This run uses the ASAP7 PDK with modified .lib files. The gates' delay, capacitance and power values were changed, so the results differ from those of the original ASAP7. The other PDK files (.lef, .gds, wire RC) are unchanged.

## src/rtl/axil_write_master.sv

```systemverilog
// axil_write_master: posts valid/ready write requests as single AXI4-Lite writes
// Ports:
//   clk, rst                      clock, synchronous active-low reset
//   req_valid/req_ready           request handshake (one-entry pending register)
//   req_addr/req_data/req_strb    write request payload
//   done/resp/err                 completion pulse, last BRESP, sticky error
//   aw*/w*/b*                     AXI4-Lite write address, data and response channels
module axil_write_master #(
    parameter int ADDR_W = 32,
    parameter int DATA_W = 32
) (
    input  logic                clk,
    input  logic                rst,
    input  logic                req_valid,
    output logic                req_ready,
    input  logic [ADDR_W-1:0]   req_addr,
    input  logic [DATA_W-1:0]   req_data,
    input  logic [DATA_W/8-1:0] req_strb,
    output logic                done,
    output logic [1:0]          resp,
    output logic                err,
    output logic [ADDR_W-1:0]   awaddr,
    output logic [2:0]          awprot,
    output logic                awvalid,
    input  logic                awready,
    output logic [DATA_W-1:0]   wdata,
    output logic [DATA_W/8-1:0] wstrb,
    output logic                wvalid,
    input  logic                wready,
    input  logic [1:0]          bresp,
    input  logic                bvalid,
    output logic                bready
);
    typedef enum logic [1:0] {IDLE, ADDR_DATA, RESP} state_t;
    state_t                state;
    logic                  pend_valid;
    logic [ADDR_W-1:0]     pend_addr;
    logic [DATA_W-1:0]     pend_data;
    logic [DATA_W/8-1:0]   pend_strb;
    logic                  aw_left, w_left;
    // gated by rst so nothing is accepted while reset is held
    assign req_ready = rst && !pend_valid;
    assign awprot    = 3'b000;
    // a channel still owes a handshake if its valid is up and ready is not
    assign aw_left   = awvalid && !awready;
    assign w_left    = wvalid && !wready;
    always_ff @(posedge clk) begin
        if (!rst) begin
            state      <= IDLE;
            pend_valid <= 1'b0;
            awvalid    <= 1'b0;
            wvalid     <= 1'b0;
            bready     <= 1'b0;
            done       <= 1'b0;
            resp       <= 2'b00;
            err        <= 1'b0;
        end else begin
            done <= 1'b0;
            case (state)
                IDLE: if (pend_valid) begin
                    awaddr     <= pend_addr;
                    wdata      <= pend_data;
                    wstrb      <= pend_strb;
                    awvalid    <= 1'b1;
                    wvalid     <= 1'b1;
                    pend_valid <= 1'b0;
                    state      <= ADDR_DATA;
                end
                ADDR_DATA: begin
                    if (awready) awvalid <= 1'b0;
                    if (wready) wvalid <= 1'b0;
                    if (!aw_left && !w_left) begin
                        bready <= 1'b1;
                        state  <= RESP;
                    end
                end
                RESP: if (bvalid) begin
                    bready <= 1'b0;
                    done   <= 1'b1;
                    resp   <= bresp;
                    err    <= err || (bresp != 2'b00);
                    state  <= IDLE;
                end
                default: state <= IDLE;
            endcase
            // placed after the launch so an accept on the same edge wins
            if (req_valid && req_ready) begin
                pend_valid <= 1'b1;
                pend_addr  <= req_addr;
                pend_data  <= req_data;
                pend_strb  <= req_strb;
            end
        end
    end
endmodule
```

## config.mk

```make
export PLATFORM = asap7
export DESIGN_NAME = axil_write_master
export DESIGN_NICKNAME = d
export VERILOG_FILES = /design/src/rtl/axil_write_master.sv
export SDC_FILE = /design/constraint.sdc
export NUM_CORES = 1
export LEC_CHECK = 0
export BUFFER_PORTS_ARGS = -buffer_cell BUFx2_ASAP7_75t_R
export CAP_MARGIN = 10
export CORE_ASPECT_RATIO = 0.75
export CORE_UTILIZATION = 34
export CORNER = TC
export DETAILED_ROUTE_END_ITERATION = 16
export PLACE_DENSITY = 0.57
export SLEW_MARGIN = 40
export SYNTH_ARGS = -nofsm -noshare
export SYNTH_HDL_FRONTEND = slang
export SYNTH_SLANG_ARGS = --single-unit
export TC_NLDM_LIB_FILES = /design/modified/asap7sc7p5t_AO_RVT_TT_nldm_211120.lib /design/modified/asap7sc7p5t_INVBUF_RVT_TT_nldm_220122.lib /design/modified/asap7sc7p5t_OA_RVT_TT_nldm_211120.lib /design/modified/asap7sc7p5t_SIMPLE_RVT_TT_nldm_211120.lib /design/modified/asap7sc7p5t_SEQ_RVT_TT_nldm_220123.lib
```

## constraint.sdc

```tcl
# times in ps, capacitances in fF
create_clock -name clk -period 290 [get_ports clk]
set_input_delay 0 -clock clk [delete_from_list [all_inputs] [get_ports clk]]
set_output_delay 0 -clock clk [all_outputs]
set_load 2 [all_outputs]
```

## asap7_excerpts/config.mk

```make
# From asap7/config.mk (excerpt)
# The design's config.mk overrides what is set with ?=.
export DONT_USE_CELLS          = *x1p*_ASAP7* *xp*_ASAP7*
export DONT_USE_CELLS          += SDF* ICG*
export IO_PLACER_H             ?= M4
export IO_PLACER_V             ?= M5
export MIN_ROUTING_LAYER       ?= M2
export MIN_CLK_ROUTING_LAYER   ?= M4
export MAX_ROUTING_LAYER       ?= M7
```

## asap7_excerpts/tech.lef

```lef
# From asap7/lef/asap7_tech_1x_201209.lef (excerpt)
LAYER M2
  TYPE ROUTING ;
  DIRECTION HORIZONTAL ;
  WIDTH 0.018 ;
  PITCH 0.045 0.036 ;
END M2
LAYER M3
  TYPE ROUTING ;
  DIRECTION VERTICAL ;
  PITCH 0.036 ;
  WIDTH 0.018 ;
END M3
LAYER M4
  TYPE ROUTING ;
  DIRECTION HORIZONTAL ;
  PITCH 0.048 ;
  WIDTH 0.024 ;
END M4
LAYER M5
  TYPE ROUTING ;
  DIRECTION VERTICAL ;
  PITCH 0.048 ;
  WIDTH 0.024 ;
END M5
LAYER M6
  TYPE ROUTING ;
  DIRECTION HORIZONTAL ;
  PITCH 0.064 ;
  WIDTH 0.032 ;
END M6
LAYER M7
  TYPE ROUTING ;
  DIRECTION VERTICAL ;
  PITCH 0.064 ;
  WIDTH 0.032 ;
  TYPE ROUTING ;
  DIRECTION VERTICAL ;
END M7
# From asap7/lef/asap7sc7p5t_28_R_1x_220121a.lef (excerpt)
SITE asap7sc7p5t
  CLASS CORE ;
  SIZE 0.054 BY 0.270 ;
END asap7sc7p5t
```

## asap7_excerpts/setRC.tcl

```tcl
# From asap7/setRC.tcl (excerpt)
# kohm/um and fF/um, for estimates until the routed wires are extracted.
set_layer_rc -layer M2 -resistance 4.62311E-02 -capacitance 1.84542E-01
set_layer_rc -layer M3 -resistance 3.63251E-02 -capacitance 1.53955E-01
set_layer_rc -layer M4 -resistance 2.03083E-02 -capacitance 1.89434E-01
set_layer_rc -layer M5 -resistance 1.93005E-02 -capacitance 1.71593E-01
set_layer_rc -layer M6 -resistance 1.18619E-02 -capacitance 1.76146E-01
set_layer_rc -layer M7 -resistance 1.25311E-02 -capacitance 1.47030E-01
set_wire_rc -signal -resistance 3.23151E-02 -capacitance 1.73323E-01
set_wire_rc -clock -resistance 5.13971E-02 -capacitance 1.44549E-01
```

## asap7_excerpts/modified/cells.lib

```liberty
/* modified .lib (not the original values) */
/* Excerpt of the modified library that the flow read. It holds, for a selection of cell families,
   the type with the most instances after synthesis (run 1). Some cells of the worst setup path
   after layout (run 1) are included. Some of that path's arcs have their delay table, with only the
   index points near the path's slews and loads. Of an arc's conditions, only those that set its
   delay on the path are kept. The other tables are samples, cut to their first index points. Units
   and nominal conditions, the same in each file, are given once. Other cells, attributes and tables
   are omitted. */
/* /design/modified/asap7sc7p5t_AO_RVT_TT_nldm_211120.lib (modified) */
library (asap7sc7p5t_AO_RVT_TT_nldm_211120) {
  delay_model : table_lookup;
  capacitive_load_unit (1,ff);
  leakage_power_unit : "1pW";
  time_unit : "1ps";
  voltage_unit : "1V";
  input_threshold_pct_fall : 50;
  input_threshold_pct_rise : 50;
  nom_voltage : 0.7;
  output_threshold_pct_fall : 50;
  output_threshold_pct_rise : 50;
  slew_lower_threshold_pct_fall : 10;
  slew_lower_threshold_pct_rise : 10;
  slew_upper_threshold_pct_fall : 90;
  slew_upper_threshold_pct_rise : 90;
  lu_table_template (delay_template_7x7_x1) {
    variable_1 : input_net_transition;
    variable_2 : total_output_net_capacitance;
  }
  power_lut_template (power_template_7x7_x1) {
    variable_1 : input_transition_time;
    variable_2 : total_output_net_capacitance;
  }
  cell (AO21x1_ASAP7_75t_R) {
    area : 0.08748;
    leakage_power () {
      value : 57.0265;
    }
    pin (Y) {
      direction : output;
      function : "(A1 * A2) + (B)";
      timing () {
        related_pin : "B";
        timing_sense : positive_unate;
        timing_type : combinational;
        when : "(!A1 * A2)";
        cell_fall (delay_template_7x7_x1) {
          index_1 ("20, 40");
          index_2 ("0.72, 1.44");
          values ( \
            "25.1097, 28.2016", \
            "29.5205, 32.7166" \
          );
        }
      }
      internal_power () {
        related_pin : "B";
        when : "(!A1 * !A2)";
        rise_power (power_template_7x7_x1) {
          index_1 ("5, 10");
          index_2 ("0.72, 1.44");
          values ( \
            "0.100061, 0.104075", \
            "0.0959429, 0.0997296" \
          );
        }
      }
    }
    pin (A1) {
      direction : input;
      capacitance : 0.556025;
    }
    pin (A2) {
      direction : input;
      capacitance : 0.57002;
    }
    pin (B) {
      direction : input;
      capacitance : 0.570737;
    }
  }
}
/* /design/modified/asap7sc7p5t_INVBUF_RVT_TT_nldm_220122.lib (modified) */
library (asap7sc7p5t_INVBUF_RVT_TT_nldm_211120) {
  lu_table_template (delay_template_7x7_x1) {
    variable_1 : input_net_transition;
    variable_2 : total_output_net_capacitance;
  }
  cell (BUFx2_ASAP7_75t_R) {
    area : 0.0729;
    leakage_power () {
      value : 61.3917;
    }
    pin (Y) {
      direction : output;
      function : "A";
    }
    pin (A) {
      direction : input;
      capacitance : 0.384681;
    }
  }
  cell (BUFx6f_ASAP7_75t_R) {
    area : 0.1458;
    pin (Y) {
      direction : output;
      function : "A";
      timing () {
        related_pin : "A";
        timing_sense : positive_unate;
        timing_type : combinational;
        cell_rise (delay_template_7x7_x1) {
          index_1 ("20, 40");
          index_2 ("5.76, 11.52, 23.04, 46.08");
          values ( \
            "32.0917, 38.241, 49.7533, 72.1458", \
            "39.4265, 45.6434, 57.2132, 79.6537" \
          );
        }
      }
    }
    pin (A) {
      direction : input;
      capacitance : 0.866066;
    }
  }
  cell (INVx1_ASAP7_75t_R) {
    area : 0.04374;
    leakage_power () {
      value : 47.5777;
    }
    pin (Y) {
      direction : output;
      function : "!A";
      timing () {
        related_pin : "A";
        timing_sense : negative_unate;
        timing_type : combinational;
        cell_rise (delay_template_7x7_x1) {
          index_1 ("5, 10");
          index_2 ("0.72, 1.44");
          values ( \
            "8.01229, 11.4158", \
            "10.0913, 13.4744" \
          );
        }
      }
    }
    pin (A) {
      direction : input;
      capacitance : 0.440149;
    }
  }
}
/* /design/modified/asap7sc7p5t_OA_RVT_TT_nldm_211120.lib (modified) */
library (asap7sc7p5t_OA_RVT_TT_nldm_211120) {
  lu_table_template (delay_template_7x7_x1) {
    variable_1 : input_net_transition;
    variable_2 : total_output_net_capacitance;
  }
  cell (OA211x2_ASAP7_75t_R) {
    area : 0.11664;
    leakage_power () {
      value : 144.186;
    }
    pin (Y) {
      direction : output;
      function : "(A1 * B * C) + (A2 * B * C)";
      timing () {
        related_pin : "A1";
        timing_sense : positive_unate;
        timing_type : combinational;
        cell_rise (delay_template_7x7_x1) {
          index_1 ("5, 10, 20");
          index_2 ("1.44, 2.88");
          values ( \
            "29.9566, 34.724", \
            "31.5611, 36.3345", \
            "35.0855, 39.8416" \
          );
        }
      }
    }
    pin (A1) {
      direction : input;
      capacitance : 0.341664;
    }
    pin (A2) {
      direction : input;
      capacitance : 0.361836;
    }
    pin (B) {
      direction : input;
      capacitance : 0.275668;
    }
    pin (C) {
      direction : input;
      capacitance : 0.283118;
    }
  }
}
/* /design/modified/asap7sc7p5t_SIMPLE_RVT_TT_nldm_211120.lib (modified) */
library (asap7sc7p5t_SIMPLE_RVT_TT_nldm_211120) {
  lu_table_template (delay_template_7x7_x1) {
    variable_1 : input_net_transition;
    variable_2 : total_output_net_capacitance;
  }
  power_lut_template (power_template_7x7_x1) {
    variable_1 : input_transition_time;
    variable_2 : total_output_net_capacitance;
  }
  cell (AND3x2_ASAP7_75t_R) {
    area : 0.10206;
    pin (Y) {
      direction : output;
      function : "(A * B * C)";
      timing () {
        related_pin : "C";
        timing_sense : positive_unate;
        timing_type : combinational;
        cell_rise (delay_template_7x7_x1) {
          index_1 ("40, 80");
          index_2 ("2.88, 5.76");
          values ( \
            "64.206, 75.8993", \
            "72.7151, 84.6402" \
          );
        }
      }
    }
    pin (A) {
      direction : input;
      capacitance : 0.578649;
    }
    pin (B) {
      direction : input;
      capacitance : 0.539789;
    }
    pin (C) {
      direction : input;
      capacitance : 0.572432;
    }
  }
  cell (AND5x1_ASAP7_75t_R) {
    area : 0.11664;
    leakage_power () {
      value : 39.4844;
    }
    pin (Y) {
      direction : output;
      function : "(A * B * C * D * E)";
      internal_power () {
        related_pin : "E";
        rise_power (power_template_7x7_x1) {
          index_1 ("5, 10, 20");
          index_2 ("5.76, 11.52");
          values ( \
            "0.111013, 0.113694", \
            "0.109348, 0.112047", \
            "0.106742, 0.109591" \
          );
        }
      }
    }
    pin (A) {
      direction : input;
      capacitance : 0.505145;
    }
    pin (B) {
      direction : input;
      capacitance : 0.458309;
    }
    pin (C) {
      direction : input;
      capacitance : 0.457399;
    }
    pin (D) {
      direction : input;
      capacitance : 0.45881;
    }
    pin (E) {
      direction : input;
      capacitance : 0.494924;
    }
  }
  cell (NAND2x1_ASAP7_75t_R) {
    area : 0.08748;
    leakage_power () {
      value : 41.056;
    }
    pin (Y) {
      direction : output;
      function : "(!A) + (!B)";
      timing () {
        related_pin : "A";
        timing_sense : negative_unate;
        timing_type : combinational;
        cell_rise (delay_template_7x7_x1) {
          index_1 ("5, 10, 20");
          index_2 ("0.72, 1.44, 2.88");
          values ( \
            "11.2073, 14.4086, 20.6526", \
            "13.0599, 16.3663, 22.5895", \
            "17.0108, 20.2549, 26.5551" \
          );
        }
      }
    }
    pin (A) {
      direction : input;
      capacitance : 0.881263;
    }
    pin (B) {
      direction : input;
      capacitance : 0.881395;
    }
  }
  cell (NOR2x1_ASAP7_75t_R) {
    area : 0.08748;
    leakage_power () {
      value : 71.3946;
    }
    pin (Y) {
      direction : output;
      function : "(!A * !B)";
      timing () {
        related_pin : "B";
        timing_sense : negative_unate;
        timing_type : combinational;
        cell_fall (delay_template_7x7_x1) {
          index_1 ("20, 40");
          index_2 ("0.72, 1.44, 2.88");
          values ( \
            "13.084, 16.6142, 22.251", \
            "17.1117, 21.9233, 29.3488" \
          );
        }
      }
    }
    pin (A) {
      direction : input;
      capacitance : 0.991346;
    }
    pin (B) {
      direction : input;
      capacitance : 1.00701;
    }
  }
  cell (OR4x1_ASAP7_75t_R) {
    area : 0.10206;
    leakage_power () {
      value : 71.9498;
    }
    pin (Y) {
      direction : output;
      function : "(A) + (B) + (C) + (D)";
      timing () {
        related_pin : "A";
        timing_sense : positive_unate;
        timing_type : combinational;
        cell_rise (delay_template_7x7_x1) {
          index_1 ("5, 10, 20");
          index_2 ("0.72, 1.44");
          values ( \
            "20.2447, 24.8433", \
            "22.7871, 27.3639", \
            "27.1594, 31.739" \
          );
        }
      }
    }
    pin (A) {
      direction : input;
      capacitance : 0.447131;
    }
    pin (B) {
      direction : input;
      capacitance : 0.413891;
    }
    pin (C) {
      direction : input;
      capacitance : 0.410833;
    }
    pin (D) {
      direction : input;
      capacitance : 0.425424;
    }
  }
  cell (TIELOx1_ASAP7_75t_R) {
    area : 0.04374;
    leakage_power () {
      value : 0.794683;
    }
    pin (L) {
      direction : output;
      function : "0";
    }
  }
}
/* /design/modified/asap7sc7p5t_SEQ_RVT_TT_nldm_220123.lib (modified) */
library (asap7sc7p5t_SEQ_RVT_TT_nldm_220123) {
  lu_table_template (delay_template_7x7) {
    variable_1 : input_net_transition;
    variable_2 : total_output_net_capacitance;
  }
  power_lut_template (passive_power_template_7x1) {
    variable_1 : input_transition_time;
  }
  cell (DFFHQNx1_ASAP7_75t_R) {
    area : 0.2916;
    leakage_power () {
      value : 114.868;
    }
    pin (QN) {
      direction : output;
      function : "IQN";
      timing () {
        related_pin : "CLK";
        timing_sense : non_unate;
        timing_type : rising_edge;
        cell_rise (delay_template_7x7) {
          index_1 ("20, 40");
          index_2 ("2.88, 5.76");
          values ( \
            "87.9738, 106.071", \
            "95.3296, 113.421" \
          );
        }
      }
    }
    pin (CLK) {
      direction : input;
      capacitance : 0.436757;
      internal_power () {
        when : "(!D * !QN)";
        fall_power (passive_power_template_7x1) {
          index_1 ("5, 10");
          values ( \
            "0.728773, 0.724414" \
          );
        }
      }
    }
    pin (D) {
      direction : input;
      capacitance : 0.514116;
    }
    ff (IQN,IQNN) {
      clocked_on : "CLK";
      next_state : "!D";
    }
  }
}
```

Results with the modified .lib:
[Word-level counts from Yosys, hierarchy flattened]
Cells that the tools add are included.
Word-level totals
  output and inout port bits: 79
  logic and storage cells: 60
  bits of input ports: 76
  register bits after elaboration: 146
Cells by class
  reduce and logical (&&, ||, !) cells: 24
  equal/unequal tests: 7
  multiplexer cells: 15
Operators with widths (count)
  $reduce_and 3->1: 5
  $ne 2x2->1 const B: 5
  $mux 1: 8
  $reduce_bool 2->1: 4
  $mux 2: 3
  $pmux 1 s2: 3
  $pmux 2 s3: 1
  $reduce_and 2->1: 3
  $logic_and 1x1->1: 5
  $logic_not 1->1: 5
  $eq 2x1->1 const B: 1
  $eq 2x2->1 const B: 1
  $logic_not 2->1: 1
  $logic_or 1x1->1: 1

[Logic depth before layout (Yosys ltp)]
Gate-level depths: netlist (run 1).
  depth in word-level cells: 6
  depth in mapped cells: 7
  mapped depth without buffers: 3

[Worst setup path after synthesis (run 1)]
No wires, ideal clock.
  path kind: register -> register
  from: register state[0]
  to: register wdata[0]
  buffers on the path: 4
  clock period less this slack: 309.3 ps
  data required time: 261.5 ps
  arrival time: 280.9 ps
  cell stages (with the launch flop): 8
  setup slack: -19.3 ps
  cells stage by stage: DFFHQNx1 -> BUFx3 -> INVx1 -> OR4x1 -> BUFx2 -> BUFx12f -> BUFx12f -> AOI21x1
On the way
  longest elaborated chain between the ends: 2
RTL lines
  start, declared: RTL line 35  | state_t state;
  start signal, assigned: RTL line 49  | state <= IDLE;
  start signal, assigned: RTL line 67  | state <= ADDR_DATA;
  start signal, assigned: RTL line 74  | state <= RESP;
  $logic_not 2->1: RTL line 59  | case (state)
  $reduce_and 3->1 (no line)
  end signal, assigned: RTL line 62  | wdata <= pend_data;
  end, declared: RTL line 26  | output logic [DATA_W-1:0] wdata,
No other way between the ends.
A chain may end at the register's enable or synchronous reset.

[Worst setup path after layout (run 1)]
  from: register pend_valid
  to: register pend_addr[16]
On the way
  longest elaborated chain between the ends: 4
RTL lines
  start, declared: RTL line 36  | logic pend_valid;
  start signal, assigned: RTL line 50  | pend_valid <= 1'b0;
  start signal, assigned: RTL line 66  | pend_valid <= 1'b0;
  start signal, assigned: RTL line 88  | pend_valid <= 1'b1;
  $logic_not 1->1: RTL line 42  | assign req_ready = rst && !pend_valid;
  $logic_and 1x1->1: RTL line 42
  $logic_and 1x1->1: RTL line 87  | if (req_valid && req_ready) begin
  $reduce_and 2->1 (no line)
  end signal, assigned: RTL line 89  | pend_addr <= req_addr;
  end, declared: RTL line 37  | logic [ADDR_W-1:0] pend_addr;
No other way between the ends.

[Cells and area after synthesis (run 1), for the excerpt's cell types]
Cells by type
  DFFHQNx1: count 146, total area 42.574 um^2
  INVx1: count 79, total area 3.455 um^2
  AO21x1: count 72, total area 6.299 um^2
  AND5x1: count 68, total area 7.932 um^2
  NOR2x1: count 68, total area 5.949 um^2
  BUFx2: count 42, total area 3.062 um^2
  OA211x2: count 3, total area 0.350 um^2
  OR4x1: count 3, total area 0.306 um^2
  NAND2x1: count 3, total area 0.262 um^2
  BUFx6f: count 1, total area 0.146 um^2
  TIELOx1: count 1, total area 0.044 um^2
  types not in the excerpt (11): count 106, total area 12.043 um^2
  all cells: count 592, total area 82.421 um^2

[Slew, load and delay along the final worst setup path (run 1)]
Loads are pin plus wire capacitance. Wire resistance can move a delay away from a plain table lookup.
Launch
  path kind: register -> register
  launch clock arrival: 112.1 ps
Arcs
  DFFHQNx1: arc CLK -> QN, edges rise -> rise, input wire delay 0.0 ps, input transition 20.8 ps, load capacitance 3.72 fF, arc delay 93.5 ps, output arrival 205.6 ps
  AND3x2: arc C -> Y, edges rise -> rise, input wire delay 0.1 ps, input transition 61.2 ps, load capacitance 2.88 fF, arc delay 68.6 ps, output arrival 274.3 ps
  BUFx6f: arc A -> Y, edges rise -> rise, input wire delay 0.2 ps, input transition 35.9 ps, load capacitance 8.97 fF, arc delay 40.4 ps, output arrival 314.9 ps
  BUFx6f: arc A -> Y, edges rise -> rise, input wire delay 3.0 ps, input transition 29.1 ps, load capacitance 12.45 fF, arc delay 42.0 ps, output arrival 359.9 ps
  NOR2x1: arc B -> Y, edges rise -> fall, input wire delay 1.4 ps, input transition 34.4 ps, load capacitance 0.96 fF, arc delay 17.4 ps, output arrival 378.7 ps
  AO21x1: arc B -> Y, edges fall -> fall, input wire delay 0.1 ps, input transition 20.0 ps, load capacitance 0.68 fF, arc delay 24.9 ps, output arrival 403.8 ps
End of the path
  arrival time: 403.8 ps
  data required time: 396.7 ps
  setup slack: -7.1 ps

Results with the modified .lib:
==> impl_metrics.yaml, run 1 <==
global_route:
  grt_usage_pct: 7.53
  gr-total-overflow: 0
  grt_pass1_wl_um: 3060
  grt_pass1_vias: 6457
  grt_max_degree: 77
timing:
  holdWs_ps: 7.61
  worstMarginPinSlew_ps: 127
  period_share_pct: 102
  slew_viol_final: 0
  finalCriticalPeriod_ps: 297
  rsz0062_at_grt: "true"
  maxSlewHeadroom_pct: 60.2
  hold_viol_final: 0
  setup-violations-final: 64
  setup_slack_ps: -7.15
  worst_clock_skew_ps: 6.19
  setup_tns_ps: -190
  fmax_ghz: 3.37
yosys:
  syn_area_sq_um: 82.4
  synth_top_area_cell: "DFFHQNx1"
  async_flop_share_pct: 0
  synth-simple-area-share_pct: 18.8
  synth_most_common_cell: "DFFHQNx1"
  ys.flop_type: "DFFHQNx1"
  avgSynthCellArea_sq_um: 0.139
  synth_compound_area_share_pct: 18.5
  yosysTopAreaCellShare_pct: 51.7
  synth_adder_area_share_pct: 0
  yosysWarnings: 1
  synth_cell_types: 22
  synthCells: 592
  ys_seq_elements: 146
  synth_area_leaders: "DFFHQNx1, AND5x1, AOI21x1, AO21x1, NOR2x1"
  synth_comb_area_leader: "simple AND/OR/NAND/NOR gates"
  ys_seq_area_share_pct: 51.7
  synthTopCellsByCount: "DFFHQNx1, INVx1, AO21x1"
  yosys.area_share.xor_xnor_pct: 0
placement:
  place_ws_ps: -8.92
  hpwl_um: 1240
  dp.cells: 802
  dpl-instance-area_sq_um: 94.2
  gp_congestion: 0.542
  port_buffers: 151
run_status:
  outcome: "finished, violations left"
  violations: "setup timing"
clock_network:
  clockBufferDepth: 2
  cts.sinks: 146
  cts_tree: "built"
  cts_root_buf: "BUFx4"
  cts_max_level: 4
  clock_latency_ps: 113
  path_clk_slew_ps: 22
  cts_made_buffers: 17
  cts_setup_buffers: 0
floorplan:
  chipWidth_um: 20.0
  start_util_pct: 34.7
  die_h_um: 15.5
  std_cell_rows: 49
  coreArea_sq_um: 237
  io-pin-count: 155
  die_area_sq_um: 309
setup_path:
  worstPathArrival_ps: 404
  timing.rr.start: "pend_valid$_SDFFE_PN0P_"
  ff2ff_path_depth: 5
  crit_path_max_fanout: 14
  crit_path_cell_trace: "AND3x2 -> BUFx6f -> BUFx6f -> NOR2x1 -> AO21x1"
  critPathCaptureType: "flip-flop"
  r2r-end: "pend_addr[16]$_DFFE_PP_"
  max_stage_delay_ps: 93
  worstSetupPathType: "reg2reg"
  cp-startpoint: "pend_valid$_SDFFE_PN0P_"
  cp_common_cell: "BUFx6f"
  startpoint_type: "flip-flop"
  slowest_stage: "DFFHQNx1"
  cp.required_ps: 397
  rrSetupSlack_ps: -7
finish:
  final_cells: 1129
  drive_above_1_share_pct: 50.0
  layout.nets: 1096
  design_area_sq_um: 123
  insertedDiodeCount: 0
  finish.utilization_pct: 51.9
  syn2layout_area_growth_pct: 49.4
pwr:
  p_per_area_nw_per_um2: 20500
  ir_drop_mv: 5.27
  pwr-share-clk_pct: 26.6
  p_leak_nw: 53.7
  combPwrFrac_pct: 24.1
  p_seq_share_pct: 49.4
  swShare_pct: 24.0
  power.total_mw: 2.52
  p_switching_mw: 0.605
  p_int_mw: 1.91
hold_path:
  hold_path_depth: 5
  holdPathEnd: "resp[0]$_SDFFE_PN0P_"
  min_from: "bresp[0]"
  holdCritPathClass: "in2reg"
drt:
  routed_wl_um: 2050
  via_per_inst: 6.19
  drtPass1Iterations: 3
  dr_total_vias: 6990
  antenna_left: 0
  first_iter_violations: 123
  m4_length_um: 180
  m2_length_um: 825
  route.m3.wl_um: 961
  drc_errors: 0
  wl_per_cell_um: 1.81
job:
  max_cap_violations: 0
-- cell families after synthesis --
group | count (synthesis)
compound gates | 148
buf+inv | 143
simple gates | 154
flops | 146
other cells | 1
-- what timing repair did --
action	4_1_cts	5_1_grt
pin swaps	6	1
gates cloned	2	1
endpoints found under the hold margin	78	65
setup endpoints to repair	67	138
hold buffers	168	126
resized for setup	12	5
-- state kept, by name (all words and copies together), names as in the netlist --
signal	cells
awaddr	32
awvalid	1
bready	1
done	1
err	1
pend_addr	32
pend_data	32
pend_strb	4
pend_valid	1
resp	2
state	2
wdata	32
wstrb	4
wvalid	1
-- worst max-delay path by stage --
stage	endpoint	cells after the start
floorplan	wdata[0]$_DFFE_PP_	7
global placement	wdata[15]$_DFFE_PP_	4
detailed placement	pend_data[21]$_DFFE_PP_	4
CTS	pend_addr[14]$_DFFE_PP_	5
global route	pend_addr[16]$_DFFE_PP_	5
finish	pend_addr[16]$_DFFE_PP_	5
-- power by group through the flow --
| stage | sequential [mW] | clock (mW) | combinational, mW |
|---|---|---|---|
| global placement | 1.27 | 0 | 0.532 |
| CTS | 1.24 | 0.674 | 0.580 |
| finish | 1.24 | 0.669 | 0.606 |
| floorplan | 1.26 | 0 | 0.360 |
| global route | 1.25 | 0.694 | 0.639 |
| detailed placement | 1.28 | 0 | 0.537 |
-- critical path, delay by kind of cell (launching register included) --
kind            cells  cell delay (ps)
simple gates        2               86
flops               1               93
compound gates      1               25
buf+inv             2               82
-- cells in the final DEF, fill, tap and decap left out, types with 20 or more instances in the layout --
cell        n
DFFHQNx1  144
BUFx6f     20
BUFx2     444
AOI21x1    68
AO21x1     72
AND5x1     68
INVx1      78
BUFx10     22
NOR2x1     68
-- cell type report --
class | instances | area (sq um)
Timing Repair Buffer | 470 | 36.5
Multi-Input combinational cell | 302 | 30.8
Fill cell | 1136 | 114
Clock inverter | 7 | 1.20
Inverter | 80 | 3.57
Tap cell | 98 | 2.86
Sequential cell | 146 | 42.6
Tie cell | 3 | 0.131
Clock buffer | 23 | 5.53
-- routing by layer --
metal  GRT usage (%)  part of all wire [%]
M3              14.3                    47
M7                 0                     0
M5              2.53                   4.0
M6                 0                     0
M2              17.3                    40
M4              2.74                   8.8
(Power assumes the default switching activity.)
==> inputs of run 2 (changes only) <==
Settings changed: ABC_AREA set to 1, MAX_ROUTING_LAYER set to M5.
Results with the modified .lib:
==> impl_metrics.yaml, run 2 <==
hold_path:
  hold_path_depth: 7
  holdPathEnd: "pend_addr[25]$_DFFE_PP_"
  holdCritPathClass: "in2reg"
  min_from: "req_addr[25]"
placement:
  port_buffers: 151
  hpwl_um: 1160
  gp_congestion: 0.542
yosys:
  yosysWarnings: 1
  async_flop_share_pct: 0
  synth_top_area_cell: "DFFHQNx1"
  ys_seq_area_share_pct: 47.5
  ys_seq_elements: 146
  avgSynthCellArea_sq_um: 0.138
  syn_area_sq_um: 89.7
  synthCells: 651
  yosysTopAreaCellShare_pct: 47.5
  synth_area_leaders: "DFFHQNx1, OAI21x1, NAND2x2, AO21x1, INVx1"
  synth_most_common_cell: "DFFHQNx1"
  synthTopCellsByCount: "DFFHQNx1, OAI21x1, INVx1"
  synth_cell_types: 19
  ys.flop_type: "DFFHQNx1"
floorplan:
  die_area_sq_um: 333
  coreArea_sq_um: 257
  std_cell_rows: 51
  start_util_pct: 34.8
  die_h_um: 16.1
  io-pin-count: 155
  chipWidth_um: 20.8
timing:
  hold_viol_final: 0
  rsz0062_at_grt: "true"
  setup-violations-final: 0
  fmax_ghz: 3.46
  finalCriticalPeriod_ps: 289
  period_share_pct: 99.8
  slew_viol_final: 0
  worst_clock_skew_ps: 7.47
  maxSlewHeadroom_pct: 64.7
  worstMarginPinSlew_ps: 113
pwr:
  power.total_mw: 2.44
  ir_drop_mv: 5.17
  p_leak_nw: 66.0
  p_per_area_nw_per_um2: 17700
setup_path:
  cp.required_ps: 386
  startpoint_type: "flip-flop"
  worstSetupPathType: "reg2reg"
  crit_path_max_fanout: 24
  critPathCaptureType: "flip-flop"
  ff2ff_path_depth: 6
  r2r-end: "wdata[31]$_DFFE_PP_"
  rrSetupSlack_ps: 0.6
  timing.rr.start: "pend_valid$_SDFFE_PN0P_"
  worstPathArrival_ps: 385
clock_network:
  cts_made_buffers: 17
  clock_latency_ps: 116
  cts_max_level: 4
  clockBufferDepth: 2
  cts.sinks: 146
  cts_tree: "built"
  path_clk_slew_ps: 22
  cts_root_buf: "BUFx4"
drt:
  first_iter_violations: 134
  dr_total_vias: 7109
  m2_length_um: 827
  routed_wl_um: 1930
  route.m3.wl_um: 897
  wl_per_cell_um: 1.48
  m4_length_um: 132
  top_layer: "M5"
  drtPass1Iterations: 3
  via_per_inst: 5.46
  antenna_left: 0
  drc_errors: 0
global_route:
  grt_pass1_wl_um: 2800
  grt_usage_pct: 8.47
  grt_max_degree: 33
  grt_pass1_vias: 6053
  gr-total-overflow: 0
finish:
  finish.utilization_pct: 53.5
  layout.nets: 1264
  insertedDiodeCount: 0
  final_common_cell: "BUFx2"
  layout_common_cells: "BUFx2, DFFHQNx1, OAI21x1"
  drive_above_1_share_pct: 58.0
  syn2layout_area_growth_pct: 53.5
run_status:
  outcome: "completed"
job:
  max_cap_violations: 0
[run 2: cell types whose count changed after synthesis, sizes merged, moves of 5 or more]
cell / before / now
AND3: 5 / 0
NAND2: 3 / 80
NOR2: 68 / 12
INV: 80 / 151
AND5: 68 / 0
AOI21: 68 / 5
BUF: 63 / 42
OAI21: 0 / 140
[run 2: logic make-up (layout without fill, tap and decap cells)]
family          count (synthesis)  count (layout)  synth area share [%]
compound gates                215             215                  25.7
buf+inv                       193             741                  13.5
simple gates                   96              96                  13.2
flops                         146             146                  47.5
other cells                     1               3                0.0488
[run 2: layout make-up]
class                   count  area (sq um)
multi-input cells         311          34.9
tie cells                   3         0.131
fillers                  1213           120
well taps                 102          2.97
clock inverters            10          1.31
inverters                 151          7.41
repair buffers            558          43.0
flip-flops and latches    146          42.6
clock buffers              22          5.32
[run 2: worst max-delay path, stage by stage (launching register included)]
cell and delay (ps):
DFFHQNx1 82, BUFx6f 36, NOR2x2 15, NAND2x2 33, BUFx10 69, NAND2x2 15, OAI21x1 11
[run 2: layer usage]
| layer | global-route usage, % | vias to the layer above |
|---|---|---|
| M3 | 11.5 | 292 |
| M6 | - | 0 |
| M4 | 2.95 | 89 |
| M7 | - | - |
| M2 | 15.2 | 3667 |
| M1 | - | 3061 |
| M5 | 2.40 | 0 |
[run 2: what timing repair did]
action	in CTS	in global routing
pin swaps	1	0
endpoints found under the hold margin	82	82
gates resized for setup	9	4
endpoints found under the setup margin	2	60
cloned	1	0
setup buffers	3	0
hold buffers	186	199
[run 2: through the flow]
stage	TNS (ps)	cells	hold slack [ps]	instance area [sq um]	setup slack, ps
after floorplan	0	653	1.66	89.7	25.7
after global placement	0	882	27.2	102	6.95
after detailed placement	0	882	27.6	102	1.72
after CTS	-5.65	1104	-98.5	123	-4.37
after global routing	-302	1303	0.633	138	-15.0
final	0	1303	6.57	138	0.581
[run 2: worst max path at each step]
stage                                 start                    to  slack (ps)  cells after the start
floorplan             state[0]$_SDFFE_PN0P_  awaddr[10]$_DFFE_PP_          26                      8
global placement    pend_valid$_SDFFE_PN0P_   wdata[21]$_DFFE_PP_           7                      5
detailed placement  pend_valid$_SDFFE_PN0P_   wdata[20]$_DFFE_PP_           2                      5
CTS                 pend_valid$_SDFFE_PN0P_             req_ready          -4                      4
global route        pend_valid$_SDFFE_PN0P_             req_ready         -15                      4
finish              pend_valid$_SDFFE_PN0P_   wdata[31]$_DFFE_PP_         0.6                      6
[run 2: power by group]
part / switching (mW) / internal [mW] / total [mW]
sequential: 0.0556 / 1.03 / 1.08
clock: 0.225 / 0.452 / 0.678
combinational: 0.294 / 0.384 / 0.678
==> inputs of run 3 (changes only) <==
Settings changed: REMOVE_ABC_BUFFERS set to 1.
Results with the modified .lib:
==> impl_metrics.yaml, run 3 (synthesized netlist as in run 2, its figures left out) <==
run_status:
  outcome: "finished, violations left"
  violations: "setup timing"
setup_path:
  critPathCaptureType: "output pin"
  cp.required_ps: 290
  worstSetupPathType: "reg2out"
  rrSetupSlack_ps: -6
  crit_path_max_fanout: 5
  startpoint_type: "flip-flop"
  worstPathArrival_ps: 306
hold_path:
  holdCritPathClass: "in2reg"
pwr:
  p_leak_nw: 67.5
  power.total_mw: 2.38
  ir_drop_mv: 5.33
  p_per_area_nw_per_um2: 17100
placement:
  gp_congestion: 0.536
  dp.cells: 884
  port_buffers: 151
  hpwl_um: 1180
clock_network:
  path_clk_slew_ps: 22
  cts_tree: "built"
  cts_root_buf: "BUFx4"
  cts_made_buffers: 17
  clockBufferDepth: 2
  cts.sinks: 146
  clock_latency_ps: 117
  cts_max_level: 4
global_route:
  grt_max_degree: 44
  grt_usage_pct: 8.62
  gr-total-overflow: 0
  grt_pass1_wl_um: 2860
  grt_pass1_vias: 6062
finish:
  insertedDiodeCount: 0
  final_common_cell: "BUFx2"
  layout_common_cells: "BUFx2, DFFHQNx1, OAI21x1"
  final_cells: 1292
  syn2layout_area_growth_pct: 54.8
  drive_above_1_share_pct: 58.2
  layout.nets: 1253
  fillers: 1202
timing:
  setup_slack_ps: -16.2
  period_share_pct: 106
  maxSlewHeadroom_pct: 65.6
  slew_viol_final: 0
  worstMarginPinSlew_ps: 110
  rsz0062_at_grt: "true"
  setup-violations-final: 12
  fmax_ghz: 3.27
  hold_viol_final: 0
  finalCriticalPeriod_ps: 306
  worst_clock_skew_ps: 7.68
floorplan:
  coreArea_sq_um: 257
  die_h_um: 16.1
  chipWidth_um: 20.8
  die_area_sq_um: 333
  std_cell_rows: 51
  io-pin-count: 155
  start_util_pct: 34.8
drt:
  first_iter_violations: 109
  dr_total_vias: 7136
  routed_wl_um: 2080
  m4_length_um: 181
  route.m3.wl_um: 948
  m2_length_um: 878
  via_per_inst: 5.52
  drc_errors: 0
  drtPass1Iterations: 4
  top_layer: "M5"
  wl_per_cell_um: 1.61
  antenna_left: 0
job:
  max_cap_violations: 0
-- run 3: cell types whose count changed in the layout (fill, tap and decap cells not counted), moves of 3 or more --
cell | previous run | this run
BUFx10 | 20 | 17
BUFx6f | 15 | 19
BUFx12f | 4 | 8
CKINVDCx6p67 | 0 | 3
NAND2x1 | 27 | 20
BUFx4f | 0 | 4
INVx3 | 7 | 3
BUFx2 | 534 | 511
NAND2x2 | 53 | 62
-- run 3: metrics by stage --
stage          util, %  area [sq um]  hold WS [ps]  worst slack (ps)  setup TNS [ps]
2_1_floorplan        -          85.0          1.66              -289          -27507
3_3_place_gp      39.6           102          27.5              13.1               0
3_5_place_dp      39.6           102          27.7              6.37               0
4_1_cts           47.8           123         -97.8             -30.1           -30.1
5_1_grt           53.9           139        -0.497             -35.6            -259
6_report          53.9           139          4.13             -16.2           -49.4
-- run 3: layout make-up --
type	count	area [sq um]	area share (%)
clock inverters	13	2.64	1.90
tie cells	3	0.131	0.0945
clock buffers	19	4.24	3.06
repair buffers	545	43.2	31.1
well taps	102	2.97	2.14
inverters	151	7.41	5.34
multi-input cells	313	35.6	25.7
flip-flops and latches	146	42.6	30.7
-- run 3: power by group --
part	internal (mW)	total [mW]	switching [mW]
Sequential	1.03	1.08	0.0558
Clock	0.381	0.620	0.238
Combinational	0.376	0.674	0.298
-- run 3: repair_timing --
action / in CTS / in global routing
setup buffers: 2 / 3
gates resized for setup: 8 / 29
gates cloned: 1 / 8
hold buffers: 186 / 176
setup endpoints to repair: 1 / 89
hold endpoints to repair: 78 / 78
pin swaps: 1 / 1
-- run 3: path summary, 6_finish.rpt --
check	start	to	cells after the start
setup / recovery	pend_valid$_SDFFE_PN0P_	req_ready	4
hold / removal	req_data[2]	pend_data[2]$_DFFE_PP_	7
setup reg to reg	pend_valid$_SDFFE_PN0P_	awaddr[28]$_DFFE_PP_	7
hold reg to reg	pend_addr[12]$_DFFE_PP_	awaddr[12]$_DFFE_PP_	1
-- run 3: metal layers --
layer / global-route usage (%) / up-vias
M1: - / 3041
M2: 16.0 / 3705
M3: 11.5 / 305
M4: 3.19 / 85
M5: 2.04 / 0
M6: - / 0
M7: - / -
-- run 3: worst max-delay path, stage by stage (launching register included) --
cell and delay [ps]:
DFFHQNx1 88, NAND2x1 28, INVx3 15, BUFx12f 29, BUFx6f 27
